<file path="src/rtl/rename_dispatch_stage_pkg.sv">
// Shared types and defaults for the rename/dispatch stage.
// Contents: default widths, the CDB broadcast record (cdb_t) and a
// saturating 32-bit increment used by the optional performance counters.
package rename_dispatch_stage_pkg;

   localparam int XLEN_DEF      = 32;
   localparam int ROB_IDX_W_DEF = 4;
   localparam int NUM_CDB_DEF   = 4;
   localparam int NUM_RS_DEF    = 4;
   localparam int CTRL_W_DEF    = 32;

   typedef struct packed {
      logic                     valid;
      logic [ROB_IDX_W_DEF-1:0] tag;
      logic [XLEN_DEF-1:0]      value;
   } cdb_t;

   function automatic logic [31:0] sat_inc(input logic [31:0] v);
      return (&v) ? v : v + 32'd1;
   endfunction

endpackage

</file>
<file path="src/rtl/rename_dispatch_stage_if.sv">
// Dispatch bus between the rename stage and the reservation stations.
// master (stage): drives rs_dispatch and the staged payload, reads rs_full.
// slave  (RS):    drives rs_full, reads the strobe and payload.
interface rename_dispatch_stage_if #(
   parameter int XLEN      = 32,
   parameter int ROB_IDX_W = 4,
   parameter int NUM_RS    = 4,
   parameter int CTRL_W    = 32
);
   logic [NUM_RS-1:0]    rs_full;
   logic [NUM_RS-1:0]    rs_dispatch;
   logic [XLEN-1:0]      d_pc;
   logic [XLEN-1:0]      d_imm;
   logic [CTRL_W-1:0]    d_ctrl;
   logic [ROB_IDX_W-1:0] d_rob_tag;
   logic [4:0]           d_rd;
   logic [XLEN-1:0]      d_r1_v;
   logic [XLEN-1:0]      d_r2_v;
   logic                 d_r1_busy;
   logic                 d_r2_busy;
   logic [ROB_IDX_W-1:0] d_r1_tag;
   logic [ROB_IDX_W-1:0] d_r2_tag;

   modport master (
      input  rs_full,
      output rs_dispatch, d_pc, d_imm, d_ctrl, d_rob_tag, d_rd,
             d_r1_v, d_r2_v, d_r1_busy, d_r2_busy, d_r1_tag, d_r2_tag
   );

   modport slave (
      output rs_full,
      input  rs_dispatch, d_pc, d_imm, d_ctrl, d_rob_tag, d_rd,
             d_r1_v, d_r2_v, d_r1_busy, d_r2_busy, d_r1_tag, d_r2_tag
   );
endinterface

</file>
<file path="src/rtl/rename_dispatch_stage_cdb_match.sv">
// Looks up one ROB tag against all CDB broadcast ports.
// Ports: tag in; cdb_valid/cdb_tag/cdb_value flattened broadcast bus in;
// hit/value out. When several ports match, the lowest index wins.
module rename_dispatch_stage_cdb_match #(
   parameter int XLEN      = 32,
   parameter int ROB_IDX_W = 4,
   parameter int NUM_CDB   = 4
) (
   input  logic [ROB_IDX_W-1:0]         tag,
   input  logic [NUM_CDB-1:0]           cdb_valid,
   input  logic [NUM_CDB*ROB_IDX_W-1:0] cdb_tag,
   input  logic [NUM_CDB*XLEN-1:0]      cdb_value,
   output logic                         hit,
   output logic [XLEN-1:0]              value
);
   // Scan high to low so the lowest matching port overwrites last.
   always_comb begin
      hit   = 1'b0;
      value = '0;
      for (int i = NUM_CDB - 1; i >= 0; i--) begin
         if (cdb_valid[i] && (cdb_tag[i*ROB_IDX_W +: ROB_IDX_W] == tag)) begin
            hit   = 1'b1;
            value = cdb_value[i*XLEN +: XLEN];
         end
      end
   end
endmodule

</file>
<file path="src/rtl/rename_dispatch_stage.sv">
// Rename/dispatch stage: renames one decoded instruction per cycle against
// the regfile, ROB and CDB, holds it in a one-entry staging register that
// keeps snooping the CDB, and dispatches it to a one-hot selected RS.
// Ports: clk, rst (sync, active-high); flush; decode handshake in_*;
// regfile read rf_*; ROB read/alloc rob_*; rename-table write rf_ren_*;
// CDB cdb_*; dispatch bus via rename_dispatch_stage_if.master (disp).
// Optional: define DISPATCH_PERF_EN to add perf_dispatched, perf_stall_rob
// and perf_stall_rs saturating counters.
module rename_dispatch_stage
   import rename_dispatch_stage_pkg::*;
#(
   parameter int XLEN      = XLEN_DEF,
   parameter int ROB_IDX_W = ROB_IDX_W_DEF,
   parameter int NUM_CDB   = NUM_CDB_DEF,
   parameter int NUM_RS    = NUM_RS_DEF,
   parameter int CTRL_W    = CTRL_W_DEF
) (
   input  logic                         clk,
   input  logic                         rst,
   input  logic                         flush,
   input  logic                         in_valid,
   output logic                         in_ready,
   input  logic [XLEN-1:0]              in_pc,
   input  logic [XLEN-1:0]              in_imm,
   input  logic [CTRL_W-1:0]            in_ctrl,
   input  logic [NUM_RS-1:0]            in_fu_sel,
   input  logic [4:0]                   in_rd,
   input  logic                         in_rd_we,
   input  logic [4:0]                   in_rs1,
   input  logic [4:0]                   in_rs2,
   input  logic                         in_rs1_use,
   input  logic                         in_rs2_use,
   input  logic [XLEN-1:0]              in_op1_alt,
   input  logic [XLEN-1:0]              in_op2_alt,
   input  logic [XLEN-1:0]              rf_r1_v,
   input  logic [XLEN-1:0]              rf_r2_v,
   input  logic                         rf_r1_ready,
   input  logic                         rf_r2_ready,
   input  logic [ROB_IDX_W-1:0]         rf_r1_tag,
   input  logic [ROB_IDX_W-1:0]         rf_r2_tag,
   input  logic [XLEN-1:0]              rob_r1_v,
   input  logic [XLEN-1:0]              rob_r2_v,
   input  logic                         rob_r1_ready,
   input  logic                         rob_r2_ready,
   input  logic                         rob_full,
   input  logic [ROB_IDX_W-1:0]         rob_alloc_tag,
   output logic                         rob_alloc,
   output logic                         rf_ren_we,
   output logic [4:0]                   rf_ren_rd,
   output logic [ROB_IDX_W-1:0]         rf_ren_tag,
   input  logic [NUM_CDB-1:0]           cdb_valid,
   input  logic [NUM_CDB*ROB_IDX_W-1:0] cdb_tag,
   input  logic [NUM_CDB*XLEN-1:0]      cdb_value,
   rename_dispatch_stage_if.master      disp
`ifdef DISPATCH_PERF_EN
   ,
   output logic [31:0]                  perf_dispatched,
   output logic [31:0]                  perf_stall_rob,
   output logic [31:0]                  perf_stall_rs
`endif
);

   logic                 stage_valid;
   logic [XLEN-1:0]      s_pc, s_imm, s_r1_v, s_r2_v;
   logic [CTRL_W-1:0]    s_ctrl;
   logic [NUM_RS-1:0]    s_sel;
   logic [ROB_IDX_W-1:0] s_rob_tag, s_r1_tag, s_r2_tag;
   logic [4:0]           s_rd;
   logic                 s_r1_busy, s_r2_busy;

   logic                 capture, dispatch_fire;
   logic                 cap_hit1, cap_hit2, st_hit1, st_hit2;
   logic [XLEN-1:0]      cap_val1, cap_val2, st_val1, st_val2;
   logic [XLEN-1:0]      r1_v_n, r2_v_n;
   logic                 r1_busy_n, r2_busy_n;
   logic [ROB_IDX_W-1:0] r1_tag_n, r2_tag_n;

   assign dispatch_fire = stage_valid && !flush && !rst && !(|(s_sel & disp.rs_full));
   assign in_ready      = !rst && !flush && !rob_full && (!stage_valid || dispatch_fire);
   assign capture       = in_valid && in_ready;

   assign rob_alloc  = capture;
   assign rf_ren_we  = capture && in_rd_we && (in_rd != 5'd0);
   assign rf_ren_rd  = rst ? 5'd0 : in_rd;
   assign rf_ren_tag = rst ? '0 : rob_alloc_tag;

   rename_dispatch_stage_cdb_match #(.XLEN(XLEN), .ROB_IDX_W(ROB_IDX_W), .NUM_CDB(NUM_CDB)) u_cap1 (
      .tag(rf_r1_tag), .cdb_valid(cdb_valid), .cdb_tag(cdb_tag), .cdb_value(cdb_value),
      .hit(cap_hit1), .value(cap_val1));
   rename_dispatch_stage_cdb_match #(.XLEN(XLEN), .ROB_IDX_W(ROB_IDX_W), .NUM_CDB(NUM_CDB)) u_cap2 (
      .tag(rf_r2_tag), .cdb_valid(cdb_valid), .cdb_tag(cdb_tag), .cdb_value(cdb_value),
      .hit(cap_hit2), .value(cap_val2));
   rename_dispatch_stage_cdb_match #(.XLEN(XLEN), .ROB_IDX_W(ROB_IDX_W), .NUM_CDB(NUM_CDB)) u_st1 (
      .tag(s_r1_tag), .cdb_valid(cdb_valid), .cdb_tag(cdb_tag), .cdb_value(cdb_value),
      .hit(st_hit1), .value(st_val1));
   rename_dispatch_stage_cdb_match #(.XLEN(XLEN), .ROB_IDX_W(ROB_IDX_W), .NUM_CDB(NUM_CDB)) u_st2 (
      .tag(s_r2_tag), .cdb_valid(cdb_valid), .cdb_tag(cdb_tag), .cdb_value(cdb_value),
      .hit(st_hit2), .value(st_val2));

   // Capture-time operand resolution: alt value, x0, regfile, ROB, CDB, else pending.
   always_comb begin
      r1_v_n    = in_op1_alt;
      r1_busy_n = 1'b0;
      r1_tag_n  = '0;
      if (in_rs1_use) begin
         if (in_rs1 == 5'd0)    r1_v_n = '0;
         else if (rf_r1_ready)  r1_v_n = rf_r1_v;
         else if (rob_r1_ready) r1_v_n = rob_r1_v;
         else if (cap_hit1)     r1_v_n = cap_val1;
         else begin
            r1_v_n    = '0;
            r1_busy_n = 1'b1;
            r1_tag_n  = rf_r1_tag;
         end
      end
   end

   always_comb begin
      r2_v_n    = in_op2_alt;
      r2_busy_n = 1'b0;
      r2_tag_n  = '0;
      if (in_rs2_use) begin
         if (in_rs2 == 5'd0)    r2_v_n = '0;
         else if (rf_r2_ready)  r2_v_n = rf_r2_v;
         else if (rob_r2_ready) r2_v_n = rob_r2_v;
         else if (cap_hit2)     r2_v_n = cap_val2;
         else begin
            r2_v_n    = '0;
            r2_busy_n = 1'b1;
            r2_tag_n  = rf_r2_tag;
         end
      end
   end

   always_ff @(posedge clk) begin
      if (rst) begin
         stage_valid <= 1'b0;
         s_pc        <= '0;
         s_imm       <= '0;
         s_ctrl      <= '0;
         s_sel       <= '0;
         s_rob_tag   <= '0;
         s_rd        <= '0;
         s_r1_v      <= '0;
         s_r2_v      <= '0;
         s_r1_busy   <= 1'b0;
         s_r2_busy   <= 1'b0;
         s_r1_tag    <= '0;
         s_r2_tag    <= '0;
      end else if (flush) begin
         stage_valid <= 1'b0;
      end else if (capture) begin
         stage_valid <= 1'b1;
         s_pc        <= in_pc;
         s_imm       <= in_imm;
         s_ctrl      <= in_ctrl;
         s_sel       <= in_fu_sel;
         s_rob_tag   <= rob_alloc_tag;
         s_rd        <= in_rd;
         s_r1_v      <= r1_v_n;
         s_r2_v      <= r2_v_n;
         s_r1_busy   <= r1_busy_n;
         s_r2_busy   <= r2_busy_n;
         s_r1_tag    <= r1_tag_n;
         s_r2_tag    <= r2_tag_n;
      end else begin
         if (dispatch_fire) stage_valid <= 1'b0;
         if (s_r1_busy && st_hit1) begin
            s_r1_v    <= st_val1;
            s_r1_busy <= 1'b0;
         end
         if (s_r2_busy && st_hit2) begin
            s_r2_v    <= st_val2;
            s_r2_busy <= 1'b0;
         end
      end
   end

   // Payload forwards a same-cycle CDB hit so an operand broadcast in the
   // dispatch cycle leaves resolved.
   assign disp.rs_dispatch = dispatch_fire ? s_sel : '0;
   assign disp.d_pc        = rst ? '0 : s_pc;
   assign disp.d_imm       = rst ? '0 : s_imm;
   assign disp.d_ctrl      = rst ? '0 : s_ctrl;
   assign disp.d_rob_tag   = rst ? '0 : s_rob_tag;
   assign disp.d_rd        = rst ? '0 : s_rd;
   assign disp.d_r1_v      = rst ? '0 : ((s_r1_busy && st_hit1) ? st_val1 : s_r1_v);
   assign disp.d_r2_v      = rst ? '0 : ((s_r2_busy && st_hit2) ? st_val2 : s_r2_v);
   assign disp.d_r1_busy   = !rst && s_r1_busy && !st_hit1;
   assign disp.d_r2_busy   = !rst && s_r2_busy && !st_hit2;
   assign disp.d_r1_tag    = rst ? '0 : s_r1_tag;
   assign disp.d_r2_tag    = rst ? '0 : s_r2_tag;

`ifdef DISPATCH_PERF_EN
   always_ff @(posedge clk) begin
      if (rst) begin
         perf_dispatched <= '0;
         perf_stall_rob  <= '0;
         perf_stall_rs   <= '0;
      end else begin
         if (dispatch_fire)                          perf_dispatched <= sat_inc(perf_dispatched);
         if (in_valid && rob_full)                   perf_stall_rob  <= sat_inc(perf_stall_rob);
         if (stage_valid && !dispatch_fire && !flush) perf_stall_rs  <= sat_inc(perf_stall_rs);
      end
   end
`endif

   a_fu_sel_onehot: assert property (@(posedge clk) disable iff (rst) in_valid |-> $onehot(in_fu_sel));

endmodule

</file>
<file path="src/flat_wrapper.sv">
// flat-port wrapper written by rule: the top's interface ports become plain ports
module rename_dispatch_stage_flat import rename_dispatch_stage_pkg::*;
#(
   parameter int XLEN      = XLEN_DEF,
   parameter int ROB_IDX_W = ROB_IDX_W_DEF,
   parameter int NUM_CDB   = NUM_CDB_DEF,
   parameter int NUM_RS    = NUM_RS_DEF,
   parameter int CTRL_W    = CTRL_W_DEF
)
  (clk, rst, flush, in_valid, in_ready, in_pc, in_imm, in_ctrl, in_fu_sel, in_rd, in_rd_we, in_rs1, in_rs2, in_rs1_use, in_rs2_use, in_op1_alt, in_op2_alt, rf_r1_v, rf_r2_v, rf_r1_ready, rf_r2_ready, rf_r1_tag, rf_r2_tag, rob_r1_v, rob_r2_v, rob_r1_ready, rob_r2_ready, rob_full, rob_alloc_tag, rob_alloc, rf_ren_we, rf_ren_rd, rf_ren_tag, cdb_valid, cdb_tag, cdb_value, disp_rs_full, disp_rs_dispatch, disp_d_pc, disp_d_imm, disp_d_ctrl, disp_d_rob_tag, disp_d_rd, disp_d_r1_v, disp_d_r2_v, disp_d_r1_busy, disp_d_r2_busy, disp_d_r1_tag, disp_d_r2_tag);
  rename_dispatch_stage_if #(.XLEN(XLEN), .ROB_IDX_W(ROB_IDX_W), .NUM_RS(NUM_RS), .CTRL_W(CTRL_W)) disp_i ();
  input  logic clk;
  input  logic rst;
  input  logic flush;
  input  logic in_valid;
  output logic in_ready;
  input  logic [XLEN-1:0] in_pc;
  input  logic [XLEN-1:0] in_imm;
  input  logic [CTRL_W-1:0] in_ctrl;
  input  logic [NUM_RS-1:0] in_fu_sel;
  input  logic [4:0] in_rd;
  input  logic in_rd_we;
  input  logic [4:0] in_rs1;
  input  logic [4:0] in_rs2;
  input  logic in_rs1_use;
  input  logic in_rs2_use;
  input  logic [XLEN-1:0] in_op1_alt;
  input  logic [XLEN-1:0] in_op2_alt;
  input  logic [XLEN-1:0] rf_r1_v;
  input  logic [XLEN-1:0] rf_r2_v;
  input  logic rf_r1_ready;
  input  logic rf_r2_ready;
  input  logic [ROB_IDX_W-1:0] rf_r1_tag;
  input  logic [ROB_IDX_W-1:0] rf_r2_tag;
  input  logic [XLEN-1:0] rob_r1_v;
  input  logic [XLEN-1:0] rob_r2_v;
  input  logic rob_r1_ready;
  input  logic rob_r2_ready;
  input  logic rob_full;
  input  logic [ROB_IDX_W-1:0] rob_alloc_tag;
  output logic rob_alloc;
  output logic rf_ren_we;
  output logic [4:0] rf_ren_rd;
  output logic [ROB_IDX_W-1:0] rf_ren_tag;
  input  logic [NUM_CDB-1:0] cdb_valid;
  input  logic [NUM_CDB*ROB_IDX_W-1:0] cdb_tag;
  input  logic [NUM_CDB*XLEN-1:0] cdb_value;
  input wire logic [$bits(disp_i.rs_full)-1:0] disp_rs_full;
  output wire logic [$bits(disp_i.rs_dispatch)-1:0] disp_rs_dispatch;
  output wire logic [$bits(disp_i.d_pc)-1:0] disp_d_pc;
  output wire logic [$bits(disp_i.d_imm)-1:0] disp_d_imm;
  output wire logic [$bits(disp_i.d_ctrl)-1:0] disp_d_ctrl;
  output wire logic [$bits(disp_i.d_rob_tag)-1:0] disp_d_rob_tag;
  output wire logic [$bits(disp_i.d_rd)-1:0] disp_d_rd;
  output wire logic [$bits(disp_i.d_r1_v)-1:0] disp_d_r1_v;
  output wire logic [$bits(disp_i.d_r2_v)-1:0] disp_d_r2_v;
  output wire logic [$bits(disp_i.d_r1_busy)-1:0] disp_d_r1_busy;
  output wire logic [$bits(disp_i.d_r2_busy)-1:0] disp_d_r2_busy;
  output wire logic [$bits(disp_i.d_r1_tag)-1:0] disp_d_r1_tag;
  output wire logic [$bits(disp_i.d_r2_tag)-1:0] disp_d_r2_tag;
  assign disp_i.rs_full = disp_rs_full;
  assign disp_rs_dispatch = disp_i.rs_dispatch;
  assign disp_d_pc = disp_i.d_pc;
  assign disp_d_imm = disp_i.d_imm;
  assign disp_d_ctrl = disp_i.d_ctrl;
  assign disp_d_rob_tag = disp_i.d_rob_tag;
  assign disp_d_rd = disp_i.d_rd;
  assign disp_d_r1_v = disp_i.d_r1_v;
  assign disp_d_r2_v = disp_i.d_r2_v;
  assign disp_d_r1_busy = disp_i.d_r1_busy;
  assign disp_d_r2_busy = disp_i.d_r2_busy;
  assign disp_d_r1_tag = disp_i.d_r1_tag;
  assign disp_d_r2_tag = disp_i.d_r2_tag;
  rename_dispatch_stage #(.XLEN(XLEN), .ROB_IDX_W(ROB_IDX_W), .NUM_CDB(NUM_CDB), .NUM_RS(NUM_RS), .CTRL_W(CTRL_W)) u_core (.clk(clk), .rst(rst), .flush(flush), .in_valid(in_valid), .in_ready(in_ready), .in_pc(in_pc), .in_imm(in_imm), .in_ctrl(in_ctrl), .in_fu_sel(in_fu_sel), .in_rd(in_rd), .in_rd_we(in_rd_we), .in_rs1(in_rs1), .in_rs2(in_rs2), .in_rs1_use(in_rs1_use), .in_rs2_use(in_rs2_use), .in_op1_alt(in_op1_alt), .in_op2_alt(in_op2_alt), .rf_r1_v(rf_r1_v), .rf_r2_v(rf_r2_v), .rf_r1_ready(rf_r1_ready), .rf_r2_ready(rf_r2_ready), .rf_r1_tag(rf_r1_tag), .rf_r2_tag(rf_r2_tag), .rob_r1_v(rob_r1_v), .rob_r2_v(rob_r2_v), .rob_r1_ready(rob_r1_ready), .rob_r2_ready(rob_r2_ready), .rob_full(rob_full), .rob_alloc_tag(rob_alloc_tag), .rob_alloc(rob_alloc), .rf_ren_we(rf_ren_we), .rf_ren_rd(rf_ren_rd), .rf_ren_tag(rf_ren_tag), .cdb_valid(cdb_valid), .cdb_tag(cdb_tag), .cdb_value(cdb_value), .disp(disp_i));
endmodule
</file>
<file path="config.mk">
export PLATFORM = ihp-sg13g2
export DESIGN_NAME = rename_dispatch_stage_flat
export DESIGN_NICKNAME = d
export VERILOG_FILES = /design/src/rtl/rename_dispatch_stage_pkg.sv /design/src/rtl/rename_dispatch_stage_if.sv /design/src/rtl/rename_dispatch_stage_cdb_match.sv /design/src/rtl/rename_dispatch_stage.sv /design/src/flat_wrapper.sv
export SDC_FILE = /design/constraint.sdc
export NUM_CORES = 1
export LEC_CHECK = 0
export ABC_AREA = 1
export BUFFER_PORTS_ARGS = -buffer_cell sg13g2_buf_2
export CAP_MARGIN = 20
export CORE_MARGIN = 22
export CORE_UTILIZATION = 60
export CTS_CLUSTER_DIAMETER = 60
export DETAILED_ROUTE_END_ITERATION = 10
export GPL_TIMING_DRIVEN = 0
export PLACE_DENSITY_LB_ADDON = 0.25
export SLEW_MARGIN = 20
export SYNTH_ARGS = -nofsm -noshare
export SYNTH_HDL_FRONTEND = slang
export SYNTH_HIERARCHICAL = 1
export SYNTH_SLANG_ARGS = --single-unit
</file>
<file path="constraint.sdc">
create_clock -name clk -period 3.35 [get_ports clk]
set_input_delay 0.1675 -clock clk [delete_from_list [all_inputs] [get_ports clk]]
set_output_delay 0.1675 -clock clk [all_outputs]
set_load 0.1 [all_outputs]
</file>
## Word level (Yosys, flattened, before mapping)

Index checks and enable logic that the tools add are counted.

| word-level totals | value |
|---|---|
| flip-flop bits (word level) | 184 |
| output and inout bits | 195 |

| cells by class | value |
|---|---|
| equality and inequality tests | 16 |
| muxes and demuxes | 84 |
| bitwise gates (word level) | 2 |
| reduce and logical (&&, ||, !) cells | 50 |

Operator list:

| operator | count |
|---|---|
| $mux 32 | 35 |
| $eq 4x4->1 | 16 |
| $mux 4 | 15 |
| $mux 1 | 32 |
| $logic_and 1x1->1 | 31 |
| $logic_not 5->1 | 2 |
| $mux 5 | 2 |
| $logic_not 1->1 | 7 |
| $reduce_and 2->1 | 3 |
| $reduce_bool 2->1 | 3 |
| $reduce_bool 5->1 | 1 |
| $and 4x4->4 | 1 |
| $reduce_or 4->1 | 1 |
| $reduce_or 2->1 | 1 |
| $logic_or 1x1->1 | 1 |
| $not 1->1 | 1 |

## Depth between registers and ports, before layout

Gate-level depths: netlist of run 1.

| logic depth | value |
|---|---|
| depth after elaboration | 12 |
| depth in mapped cells | 19 |
| mapped depth without buffers | 18 |

## By module

The synthesis of run 1 kept the hierarchy.

Modules (own cells, without submodules):

| module | area each (um^2) | cells each | times used | seq. area each (um^2) |
|---|---|---|---|---|
| rename_dispatch_stage | 22571.1 | 1743 | 1 | 9013.9 |
| rename_dispatch_stage_cdb_match | 3527.2 | 382 | 4 | 0.0 |

## Worst setup path before layout of run 1

No wires, ideal clock.

| timing path | value |
|---|---|
| path type | flip-flop to output port |
| from | register u_core.s_r1_tag[0] |
| to | output disp_d_r1_v[10] |
| setup slack | 1.269 ns |
| buffers on the path | 3 |
| arrival time | 1.914 ns |
| stages on the path, launching flop included | 11 |
| cells stage by stage | dfrbpq_1 -> xor2_1 -> nor3_2 -> nand2_2 -> buf_1 -> nand4_1 -> nand2_1 -> buf_1 -> buf_1 -> o21ai_1 -> nor2_1 |

| on the way | value |
|---|---|
| longest elaborated chain between the ends | 9 |

RTL lines:

| what | RTL line | text |
|---|---|---|
| start: declaration | rename_dispatch_stage.sv:67 | `logic [ROB_IDX_W-1:0] s_rob_tag, s_r1_tag, s_r2_tag;` |
| start signal: assignment | rename_dispatch_stage.sv:164 | `s_r1_tag <= r1_tag_n;` |
| $eq 4x4->1 | rename_dispatch_stage_cdb_match.sv:21 | `if (cdb_valid[i] && (cdb_tag[i*ROB_IDX_W +: ROB_IDX_W] == tag)) begin` |
| $logic_and 1x1->1 | rename_dispatch_stage_cdb_match.sv:21 |  |
| $mux 1 (3 in series) | rename_dispatch_stage_cdb_match.sv:21 |  |
| $mux 1 * | rename_dispatch_stage_cdb_match.sv:21 |  |
| net u_core.st_hit1 | rename_dispatch_stage.sv:72 | `logic cap_hit1, cap_hit2, st_hit1, st_hit2;` |
| $logic_and 1x1->1 * | rename_dispatch_stage.sv:187 | `assign disp.d_r1_v = rst ? '0 : ((s_r1_busy && st_hit1) ? st_val1 : s_r1_v);` |
| $mux 32 * (2 in series) | rename_dispatch_stage.sv:187 |  |
| end: declaration | flat_wrapper.sv:55 | `output wire logic [$bits(disp_i.d_r1_v)-1:0] disp_d_r1_v;` |

Mark *: on every way through the listed nets, which the timed path passes. The rest lies on a longest branch.

## Worst setup path after layout of run 1

| timing path | value |
|---|---|
| from | register u_core.s_r2_tag[0] |
| to | output disp_d_r2_v[30] |

| on the way | value |
|---|---|
| longest elaborated chain between the ends | 9 |

RTL lines:

| what | RTL line | text |
|---|---|---|
| start: declaration | rename_dispatch_stage.sv:67 |  |
| start signal: assignment | rename_dispatch_stage.sv:165 | `s_r2_tag <= r2_tag_n;` |
| $eq 4x4->1 | rename_dispatch_stage_cdb_match.sv:21 |  |
| $logic_and 1x1->1 | rename_dispatch_stage_cdb_match.sv:21 |  |
| $mux 1 (3 in series) | rename_dispatch_stage_cdb_match.sv:21 |  |
| $mux 1 * | rename_dispatch_stage_cdb_match.sv:21 |  |
| net u_core.st_hit2 | rename_dispatch_stage.sv:72 |  |
| $logic_and 1x1->1 * | rename_dispatch_stage.sv:188 | `assign disp.d_r2_v = rst ? '0 : ((s_r2_busy && st_hit2) ? st_val2 : s_r2_v);` |
| $mux 32 * (2 in series) | rename_dispatch_stage.sv:188 |  |
| end: declaration | flat_wrapper.sv:56 | `output wire logic [$bits(disp_i.d_r2_v)-1:0] disp_d_r2_v;` |

Marked as above.

==> summary.md, run 1 <==
| Metric | Value |
|---|---|
| Die Y | 291 µm |
| Max FO, Critical Path | 8 |
| FF-to-FF path depth | 15 |
| Final HPWL DP | 122 mm |
| Pleak | 1090 nW |
| Final worst path period need | 3290 ps |
| Peak supply drop | 3.74 mV |
| Yosys cell types | 29 |
| GRT Resource Usage Total | 23.6% |
| P&R area growth vs syn | 34.6% |
| Reg2reg setup slack | 560 ps |
| Synth top cells by count | nor2_1, nand2_1, nor2b_1 |
| WL/cell | 34.8 µm |
| Total number of vias | 29.6k |
| Sequential fraction of the synthesis area | 24.6% |
| Layout net count | 5023 |
| Number of port buffers | 671 |
| Required @ worst endpoint | 3180 ps |
| DR iter-0 viols | 3685 |
| Max-fanout violation count | 1 |
| Number of hold violations in the final report | 0 |
| Share of cells above drive strength 1 | 25.7% |
| Least-Margin Pin Slew | 516 ps |
| Final WL | 158 mm |
| Drc violations | 0 |
| I/O pin total | 678 |
| Die area | 0.0848 mm² |
| Worst-path clk slew | 30 ps |
| Setup WS pre-CTS | 429 ps |
| Tcrit/Tclk final | 98.2% |
| N_taps | 0 |
| Skew final | 45.1 ps |
| Ant diodes | 0 |
| Max-Cap Viols | 0 |
| Delay-heaviest family, CP | buffers and inverters |
| Overflow after GRT | 0 |
| R2R Path Start | u_core/s_r2_tag[0]$_SDFFE_PP0P_ |
| CTS Buffer Depth | 3 |
| Arr. time, crit path | 3120 ps |
| Number of instances in the placed design | 4369 |
| Vias in the first global route | 26.6k |
| Startpoint Class | flip-flop |
| Antenna Nets Post-Route | 0 |
| Mapped cell area | 0.0367 mm² |
| Tightest Hold Check Type | primary input to flip-flop |
| Starting density of the core | 60.5% |
| CP Capture Type | output pin |
| Filler-free cell count of the finished design | 4546 |
| Synth area leader | dfrbpq_1 |
| Rows | 65 |
| Clk sinks | 184 |
| Max stage delay on crit path | 300 ps |
| H-tree level count | 5 |
| Area of the placeable core | 0.0606 mm² |
| Final Max Tran Viols | 0 |
| Final setup viols | 0 |
| Routability congestion estimate | 0.641 |
| Dominant synthesized flop cell | dfrbpq_1 |
| Fmax achieved | 304 MHz |
| TritonCTS clock tree | done |
| Pre-Repair DR Iteration Count | 6 |
| Clock Latency Late Sink | 420 ps |
| First-pass GRT wire length | 220 mm |
| Clock Tree Root | buf_8 |
| Setup Crit Path Kind | flip-flop to output pin |
| Gate count of the mapped netlist | 3271 |
| Vias/cell | 6.51 |
| TritonCTS Buffers | 49 |
| Levels on crit path | 14 |
| Slowest library cell on the worst path | dfrbpq_1 |
| P per Cell Area | 141 mW/mm² |
| Seq cells post-synth | 184 |
| Hold Crit Start | rst |
| Failing checks | max-fanout violations |
| Status | finished with violations |
| Pin count of the biggest net entering global routing | 17 |
| Count leader, synth | nor2_1 |
| Leading post-synthesis cells by cell area | dfrbpq_1, nor2_1, nand2_1 |
| Crit-path cells | xor2_1 > nor3_2 > nand2_2 > buf_1 > buf_1 > nand4_1 > nand2_1 > buf_1 > buf_2 > buf_1 > buf_2 > o21ai_1 > nor2_1 > buf_4 |
| Mean post-synth cell area | 11.2 µm² |
| Syn. warnings | 8 |
| Yosys top cell area share | 24.6% |
| Relative slew margins | 79.4% |
| Worst r2r dst | u_core/s_r2_v[30]$_SDFFE_PP0N_ |
| Die width | 291 µm |
| WHS Path Cells | 4 |
| WP buf/inv | 7 |
| Crit-path most repeated cell | buf_1 |
| Total power | 6.98 mW |
| Hold EP | u_core/s_pc[7]$_SDFFE_PP0P_ |
| Initial antenna violation count | 1 |
| Final WS setup | 60.3 ps |
==> cell families (layout without fill, tap and decap cells) <==
| family | after synthesis | count (layout) | synth area share [%] |
|---|---|---|---|
| AO/OA/AOI/OAI | 509 | 509 | 14.4 |
| XOR/XNOR | 32 | 32 | 1.27 |
| buffers and inverters | 448 | 1540 | 10.8 |
| flip-flops | 184 | 184 | 24.6 |
| multiplexers | 65 | 65 | 3.22 |
| other | 1 | 184 | 0.0198 |
| AND/OR/NAND/NOR | 2032 | 2032 | 45.7 |
==> power breakdown <==
group          total (mW)  switching (mW)  internal (mW)
Combinational        1.61           0.982          0.633
Sequential           3.07          0.0181           3.06
Clock                2.29           0.857           1.43
==> placed cells by master (no fill, tap or decap) <==
cell,instances
buf_4,46
dlygate4sd3_1,118
buf_8,64
nand4_1,4
tiehi,184
mux2_1,65
o21ai_1,197
a21oi_2,120
nor2_2,10
inv_4,12
nand2_2,133
a221oi_1,4
nor3_2,4
inv_2,4
nor2b_2,5
nor2_1,570
nand3_1,213
nor2b_1,278
nor3_1,126
buf_1,345
buf_16,17
dfrbpq_2,1
nand2b_1,150
buf_2,751
nor4_1,3
xor2_1,16
xnor2_1,16
dfrbpq_1,183
nand2_1,536
inv_1,183
a21oi_1,188
==> cell type report <==
| cell class | instances | area [µm²] |
|---|---|---|
| multi-input combinational | 2638 | 23700 |
| fill | 2636 | 11200 |
| timing repair buffer | 1035 | 9820 |
| sequential | 184 | 9020 |
| buffer | 257 | 2860 |
| clock buffer | 49 | 1500 |
| tie | 184 | 1340 |
| inverter | 191 | 1110 |
| clock inverter | 8 | 43.5 |
==> through the flow <==
stage | hold WS (ps) | setup TNS (ps) | util [%] | instance area, µm²
6_report | 137 | 0 | 81.5 | 49400
5_1_grt | 37.4 | -111 | 81.5 | 49400
4_1_cts | 4.83 | 0 | 81.3 | 49300
3_5_place_dp | 283 | 0 | 75.7 | 45900
3_3_place_gp | 280 | 0 | 72.7 | 44100
2_1_floorplan | 269 | 0 | - | 38000
==> worst register-to-register path: stages, from the launching register on <==
cell,delay (ps)
dfrbpq_1,300
xor2_1,210
nor3_2,80
nand2_2,120
buf_1,160
buf_1,220
nand4_1,220
nand2_1,100
buf_1,150
buf_2,210
buf_1,190
buf_2,210
o21ai_1,230
nand2_1,90
nand3_1,100
a21oi_1,90
==> worst max path at each step <==
stage / startpoint / slack [ps] / to
after floorplan: u_core/s_r1_tag[0]$_SDFFE_PP0P_ / 1270 / disp_d_r1_v[10]
after global placement: u_core/s_r2_tag[0]$_SDFFE_PP0P_ / 850 / disp_d_r2_v[30]
after detailed placement: u_core/s_r2_tag[0]$_SDFFE_PP0P_ / 430 / disp_d_r2_v[30]
after CTS: u_core/s_r2_tag[0]$_SDFFE_PP0P_ / 60 / disp_d_r2_v[30]
after global routing: u_core/s_r2_tag[0]$_SDFFE_PP0P_ / -30 / disp_d_r2_v[25]
final: u_core/s_r2_tag[0]$_SDFFE_PP0P_ / 60 / disp_d_r2_v[30]
==> layer usage <==
metal | vias to the layer above | part of all wire (%) | GRT usage, % | wire length [µm]
Metal4 | 257 | 15 | 5.32 | 24300
Metal3 | 2947 | 42 | 36.4 | 67000
Metal1 | 12900 | - | - | -
Metal2 | 13500 | 40 | 53.8 | 63500
Metal5 | - | 2.2 | 0.937 | 3470
==> what timing repair did <==
| action | 4_1_cts | 5_1_grt |
|---|---|---|
| hold endpoints to repair | 114 | 4 |
| pin swaps | 0 | 2 |
| gates resized for setup | 1 | 10 |
| setup buffers | 0 | 2 |
| setup endpoints to repair | 1 | 49 |
| hold buffers | 114 | 4 |
==> sequential cells by signal, indices dropped and copies added (netlist names) <==
name                cells
u_core/s_rd             5
u_core/s_ctrl          32
u_core/s_r2_tag         4
u_core/s_r1_tag         4
u_core/s_r2_v          32
u_core/s_imm           32
u_core/s_r1_busy        1
u_core/s_r2_busy        1
u_core/s_r1_v          32
u_core/s_pc            32
u_core/stage_valid      1
u_core/s_sel            4
u_core/s_rob_tag        4
(Power assumes the default switching activity.)
==> run 2, diff against run 1 <==
--- a/config.mk
+++ b/config.mk
@@ -5,11 +5,10 @@
 export SDC_FILE = /design/constraint.sdc
 export NUM_CORES = 1
 export LEC_CHECK = 0
-export ABC_AREA = 1
 export BUFFER_PORTS_ARGS = -buffer_cell sg13g2_buf_2
 export CAP_MARGIN = 20
 export CORE_MARGIN = 22
-export CORE_UTILIZATION = 60
+export CORE_UTILIZATION = 58
 export CTS_CLUSTER_DIAMETER = 60
 export DETAILED_ROUTE_END_ITERATION = 10
 export GPL_TIMING_DRIVEN = 0
==> run 2 against run 1 <==
Net effect:
- the flow still finishes with violations (max-fanout violations)
- synthesized cell count is 27% lower
- setup slack better by 99 ps
- combinational power is 3% lower
- utilization is 0.35 points higher
- final cell count is 20% lower
- maximum frequency is 3.1% higher
- area after synthesis is 14% lower
- sequential power is 1% higher
- critical endpoint is now disp_d_r2_v[26]
- highest routed layer unchanged
==> summary.md, run 2 <==
| Metric | Value |
|---|---|
| Final HPWL DP | 112 mm (-8.5%) |
| Required @ worst endpoint | 3180 ps (about the same) |
| Clk sinks | 184 (unchanged) |
| Routability congestion estimate | 0.665 (+3.8%) |
| Die area | 0.0767 mm² (-9.5%) |
| Pin count of the biggest net entering global routing | 17 (unchanged) |
| Drc violations | 0 (unchanged) |
| Starting density of the core | 58.7% (-1.9 points) |
| Seq cells post-synth | 184 (unchanged) |
| Syn. warnings | 8 (unchanged) |
| Layout Utilization | 81.8% (+0.35 points) |
| Arr. time, crit path | 3020 ps (-100 ps) |
| H-tree level count | 5 (unchanged) |
| Sequential fraction of the synthesis area | 28.6% (+4.1 points) |
| Overflow after GRT | 0 (unchanged) |
| Vias/cell | 7.38 (+13%) |
| Max-fanout violation count | 2 (+1) |
| Most common cell after layout, fill and taps aside | buf_2 |
| P&R area growth vs syn | 39.5% |
| Synth top cells by count | nand3_1, nor2_1, a221oi_1 |
| Worst-path clk slew | 40 ps (about the same) |
| Clock Tree Root | buf_8 |
| Design Area, Final | 0.0439 mm² (-11%) |
| Gate count of the mapped netlist | 2392 (-27%) |
| Antenna Nets Post-Route | 0 (unchanged) |
| CTS Buffer Depth | 3 (unchanged) |
| First-pass GRT wire length | 208 mm (-5.5%) |
| Hold slack | 59.0 ps (-77.5 ps) |
| GRT Resource Usage Total | 24.6% (+1.0 points) |
| Vias in the first global route | 24.3k (-8.9%) |
| Pleak | 985 nW (-9.8%) |
| Area of the placeable core | 0.0537 mm² (-11%) |
| I/O pin total | 678 (unchanged) |
| Most frequent cells in the layout | buf_2, buf_1, nand3_1, nor2_1, a221oi_1 |
| TritonCTS clock tree | done |
| Final worst path period need | 3190 ps (-98.8 ps) |
| Tcrit/Tclk final | 95.2% (-3.0 points) |
| N_taps | 0 (unchanged) |
| Area after DPL | 0.0405 mm² (-12%) |
| Relative slew margins | 73.2% (-6.2 points) |
| Sequential cell area | 0.00901 mm² (about the same) |
| Setup Crit Path Kind | flip-flop to output pin |
| Yosys cell types | 33 (+14%) |
| Number of instances in the placed design | 3462 (-21%) |
| Rows | 61 (-6.2%) |
| P per Cell Area | 159 mW/mm² (+13%) |
| Mapped cell area | 0.0315 mm² (-14%) |
| Final WS setup | 159 ps (+98.8 ps) |
| Fin Setup TNS | 0 ps (unchanged) |
| Fmax achieved | 313 MHz (+3.1%) |
| Die Y | 277 µm (-4.9%) |
| Status | finished with violations |
| Leading post-synthesis cells by cell area | dfrbpq_1, a221oi_1, nand3_1 |
| Layout net count | 4114 (-18%) |
| Least-Margin Pin Slew | 672 ps (+156 ps) |
| CP Capture Type | output pin |
| Pre-Repair DR Iteration Count | 6 (unchanged) |
| DR iter-0 viols | 3769 (+2.3%) |
| Final WL | 155 mm (-1.8%) |
| Die width | 277 µm (-4.9%) |
| WL/cell | 42.6 µm (+22%) |
| Total number of vias | 26.9k (-9.1%) |
| Max FO, Critical Path | 8 (unchanged) |
| # fillers | 2036 (-23%) |
| Max-Cap Viols | 0 (unchanged) |
| Filler-free cell count of the finished design | 3644 (-20%) |
| TritonCTS Buffers | 49 (unchanged) |
| Tightest Hold Check Type | primary input to flip-flop |
| Failing checks | max-fanout violations |
| Clock Latency Late Sink | 390 ps (-30 ps) |
| Final Max Tran Viols | 0 (unchanged) |
| Setup WS pre-CTS | 384 ps (-45.1 ps) |
| Yosys top cell area share | 28.6% (+4.1 points) |
| Final setup viols | 0 (unchanged) |
| Dominant synthesized flop cell | dfrbpq_1 |
| Share of cells above drive strength 1 | 24.2% (-1.5 points) |
| Number of hold violations in the final report | 0 (unchanged) |
| Peak supply drop | 5.27 mV (+41%) |
| Count leader, synth | nand3_1 |
| Initial antenna violation count | 0 (-1) |
| Startpoint Class | flip-flop |
| Total power | 7.00 mW (+0.38%) |
| RSZ-0062 raised after global routing | no |
| Number of port buffers | 670 (-0.15%) |
| Synth area leader | dfrbpq_1 |
| Area of the multi-input gates | 0.0187 mm² (-21%) |
| Mean post-synth cell area | 13.2 µm² (+17%) |
| Skew final | 14.3 ps (-30.8 ps) |
-- run 2: worst paths after layout --
check / depth (start not counted) / from / endpoint / slack [ps]
hold reg to reg: 2 / u_core/s_ctrl[22]$_SDFFE_PP0P_ / u_core/s_ctrl[22]$_SDFFE_PP0P_ / 310
setup / recovery: 14 / u_core/s_r2_tag[1]$_SDFFE_PP0P_ / disp_d_r2_v[26] / 160
setup reg to reg: 13 / u_core/s_r2_tag[1]$_SDFFE_PP0P_ / u_core/s_r2_v[28]$_SDFFE_PP0N_ / 730
hold / removal: 4 / rf_r2_v[13] / u_core/s_r2_v[13]$_SDFFE_PP0N_ / 60
-- run 2: cells by family after synthesis --
logic type | Yosys count | share of synthesized area [%]
simple gates | 1124 | 32.4
compound gates | 485 | 19.2
buf+inv | 452 | 12.0
flops | 184 | 28.6
mux | 82 | 4.73
xor+xnor | 64 | 2.95
other cells | 1 | 0.0230
-- run 2: layer usage --
metal	GRT usage (%)	vias up	wire, µm
Metal5	1.02	-	3410
Metal2	55.9	12200	58800
Metal1	-	10800	-
Metal4	7.95	377	30300
Metal3	36.4	3488	62800
-- run 2: timing repair --
action	CTS	global route
setup endpoints to repair	8	15
hold buffers	109	0
hold endpoints to repair	109	0
setup buffers	1	3
gates resized for setup	0	1
pin swaps	1	1
-- run 2: power by group --
| part | switching [mW] | internal (mW) |
|---|---|---|
| Clock | 0.907 | 1.43 |
| Combinational | 0.961 | 0.596 |
| Sequential | 0.0247 | 3.08 |
| Total | 1.89 | 5.11 |
-- run 2: worst max-delay path, stage by stage (launching register included) --
cell and delay [ps]:
dfrbpq_1 340, xor2_1 200, nor3_2 210, nand2_2 240, buf_4 150, nand3b_1 100, and2_1 120, buf_2 90
buf_1 240, buf_1 210, buf_1 230, nor2_1 90, a21oi_1 140, nor2_1 70, buf_2 200
-- run 2: cell type report --
cell class / count / area share [%]
tie: 184 / 3.04
clock inverter: 8 / 0.0992
timing repair buffer: 1005 / 21.7
buffer: 249 / 6.12
inverter: 203 / 2.52
clock buffer: 49 / 3.42
multi-input combinational: 1755 / 42.5
sequential: 184 / 20.5
antenna: 7 / 0.0868
==> run 3, diff against run 2 <==
==> constraint.sdc (replaced) <==
create_clock -name clk -period 4.1 [get_ports clk]
set_input_delay 0.205 -clock clk [delete_from_list [all_inputs] [get_ports clk]]
set_output_delay 0.205 -clock clk [all_outputs]
set_load 0.1 [all_outputs]
==> run 3 against run 2 <==
Net effect:
- the flow still finishes with violations (max-fanout violations)
- clock-buffer cell count did not move
- first-iteration DRC count fell by 5.3%
- final area fell by 0.71%
- sequential share of layout area rose by 0.15 points
- utilization fell by 0.58 points
- final cell count fell by 0.69%
- critical endpoint is now disp_d_r2_v[8]
==> summary.md, run 3 (synthesis results as in run 2) <==
| Metric | Value |
|---|---|
| Hold Crit Start | in_ctrl[28] |
| Post-cts resize count | 0 (unchanged) |
| Peak supply drop | 3.80 mV (-28%) |
| Metal2 WL | 58.1 mm (-1.3%) |
| Clock Tree Root | buf_8 |
| Routability congestion estimate | 0.665 (unchanged) |
| H-tree level count | 5 (unchanged) |
| Tcrit/Tclk final | 84.8% |
| Final setup viols | 0 (unchanged) |
| Fmax achieved | 288 MHz |
| Total power | 5.70 mW (-19%) |
| Clk sinks | 184 (unchanged) |
| Overflow after GRT | 0 (unchanged) |
| FF-to-FF path depth | 13 (unchanged) |
| Final WL | 154 mm (-1.2%) |
| P&R area growth vs syn | 38.5% |
| Starting density of the core | 58.7% (unchanged) |
| Drc violations | 0 (unchanged) |
| Final Max Tran Viols | 0 (unchanged) |
| Die Y | 277 µm (unchanged) |
| Pre-Repair DR Iteration Count | 8 (+2) |
| Initial antenna violation count | 0 (unchanged) |
| I/O pin total | 678 (unchanged) |
| Required @ worst endpoint | 3890 ps (+710 ps) |
| Layout net count | 4096 (-0.44%) |
| GRT Resource Usage Total | 24.3% (-0.34 points) |
| N_taps | 0 (unchanged) |
| Max-fanout violation count | 1 (-1) |
| Die width | 277 µm (unchanged) |
| CP Capture Type | output pin |
| Most common cell after layout, fill and taps aside | buf_2 |
| TritonCTS Buffers | 49 (unchanged) |
| Vias/cell | 7.30 (-1.1%) |
| Worst-path clk slew | 30 ps (about the same) |
| Fin Setup TNS | 0 ps (unchanged) |
| Area of the multi-input gates | 0.0187 mm² (unchanged) |
| DR WL Metal4 | 29.6 mm (-2.2%) |
| Arr. time, crit path | 3270 ps (+250 ps) |
| Hold_buf cts | 79 (-28%) |
| Vias in the first global route | 23.9k (-1.4%) |
| Final worst path period need | 3480 ps |
| Setup repair bufs after CTS | 0 (-1) |
| Worst Setup SP | u_core/s_r2_tag[1]$_SDFFE_PP0P_ |
| Worst r2r dst | u_core/s_r2_v[8]$_SDFFE_PP0N_ |
| Status | finished with violations |
| Hold EP | u_core/s_ctrl[28]$_SDFFE_PP0P_ |
| Startpoint Class | flip-flop |
| First-pass GRT wire length | 205 mm (-1.4%) |
| Number of port buffers | 670 (unchanged) |
| Tightest Hold Check Type | primary input to flip-flop |
| Max-Cap Viols | 0 (unchanged) |
| Most frequent cells in the layout | buf_2, buf_1, nand3_1, nor2_1, a221oi_1 |
| Number of hold violations in the final report | 0 (unchanged) |
| # fillers | 2109 (+3.6%) |
| Share of cells above drive strength 1 | 24.2% (+0.065 points) |
| Pleak | 990 nW (+0.43%) |
| Setup Crit Path Kind | flip-flop to output pin |
| Total number of vias | 26.4k (-1.7%) |
| TritonCTS clock tree | done |
| Reg2reg setup slack | 1200 ps (+470 ps) |
| Skew final | 29.3 ps (+15.0 ps) |
| R2R Path Start | u_core/s_r2_tag[1]$_SDFFE_PP0P_ |
| WL Metal3 | 63.3 mm (+0.69%) |
| WL/cell | 42.4 µm (-0.53%) |
| Sequential cell area | 0.00901 mm² (unchanged) |
| CTS Buffer Depth | 3 (unchanged) |
| Clock Latency Late Sink | 400 ps (about the same) |
| DR iter-0 viols | 3568 (-5.3%) |
| RSZ-0062 raised after global routing | no |
| Rows | 61 (unchanged) |
| Relative slew margins | 78.1% (+4.8 points) |
| Area of the placeable core | 0.0537 mm² (unchanged) |
| Failing checks | max-fanout violations |
| Antenna Nets Post-Route | 0 (unchanged) |
| Ant diodes | 0 (-7) |
| WHS Path Cells | 3 (-1) |
| Die area | 0.0767 mm² (unchanged) |
| Pin count of the biggest net entering global routing | 17 (unchanged) |
| P per Cell Area | 131 mW/mm² (-18%) |
| Final HPWL DP | 112 mm (unchanged) |
| Least-Margin Pin Slew | 550 ps (-121 ps) |
| Max FO, Critical Path | 8 (unchanged) |
[run 3: cell types whose count changed in the layout (fill, tap and decap cells not counted)]
cell / previous run / this run
antennanp: 7 / 0
buf_1: 345 / 343
buf_2: 733 / 732
dlygate4sd3_1: 109 / 95
buf_8: 49 / 48
[run 3: stage by stage]
stage          setup WS [ps]  cells  util (%)  instance area, µm²  hold WS [ps]
4_1_cts                  644   3598      80.7               43300         0.166
6_report                 622   3619      81.2               43600          19.7
3_5_place_dp            1090   3462      75.4               40500           297
2_1_floorplan           1920   2575         -               32800           283
5_1_grt                  461   3619      81.2               43600          4.13
3_3_place_gp            1430   3245      72.5               38900           293
[run 3: where the power goes]
group          internal (mW)  switching, mW  total [mW]
clock network           1.17          0.730        1.90
registers               2.52         0.0196        2.54
logic                  0.479          0.780        1.26
[run 3: layout make-up]
type	count	share of cell area, %
multi-input combinational	1755	42.8
timing repair buffer	987	21.2
sequential	184	20.7
buffer	249	6.17
clock buffer	49	3.45
tie	184	3.06
inverter	203	2.53
clock inverter	8	0.0999
[run 3: critical path: stages (launching register included)]
cell and delay [ps]:
dfrbpq_1 290, xor2_1 170, nor3_2 400, nand2_2 310, buf_4 150, nand3b_1 100
and2_1 120, buf_2 80, buf_1 240, buf_1 240, buf_1 280, nor2_1 80
a21oi_1 140, nor2_1 70, buf_2 200
[run 3: metal layers]
metal / GRT usage (%) / up-vias / share of wire [%]
Metal5: 0.854 / - / 1.6
Metal3: 36.0 / 3278 / 41
Metal4: 7.72 / 290 / 19
Metal1: - / 10800 / -
Metal2: 55.4 / 12100 / 38
[run 3: worst max path at each step]
| stage | end | slack, ps | cells past startpoint |
|---|---|---|---|
| 4_1_cts | disp_d_r2_v[8] | 640 | 14 |
| 3_5_place_dp | disp_d_r2_v[8] | 1090 | 15 |
| 3_3_place_gp | disp_d_r2_v[0] | 1430 | 12 |
| 5_1_grt | disp_d_r2_v[8] | 460 | 14 |
| 6_report | disp_d_r2_v[8] | 620 | 14 |
| 2_1_floorplan | disp_d_r1_v[10] | 1920 | 10 |
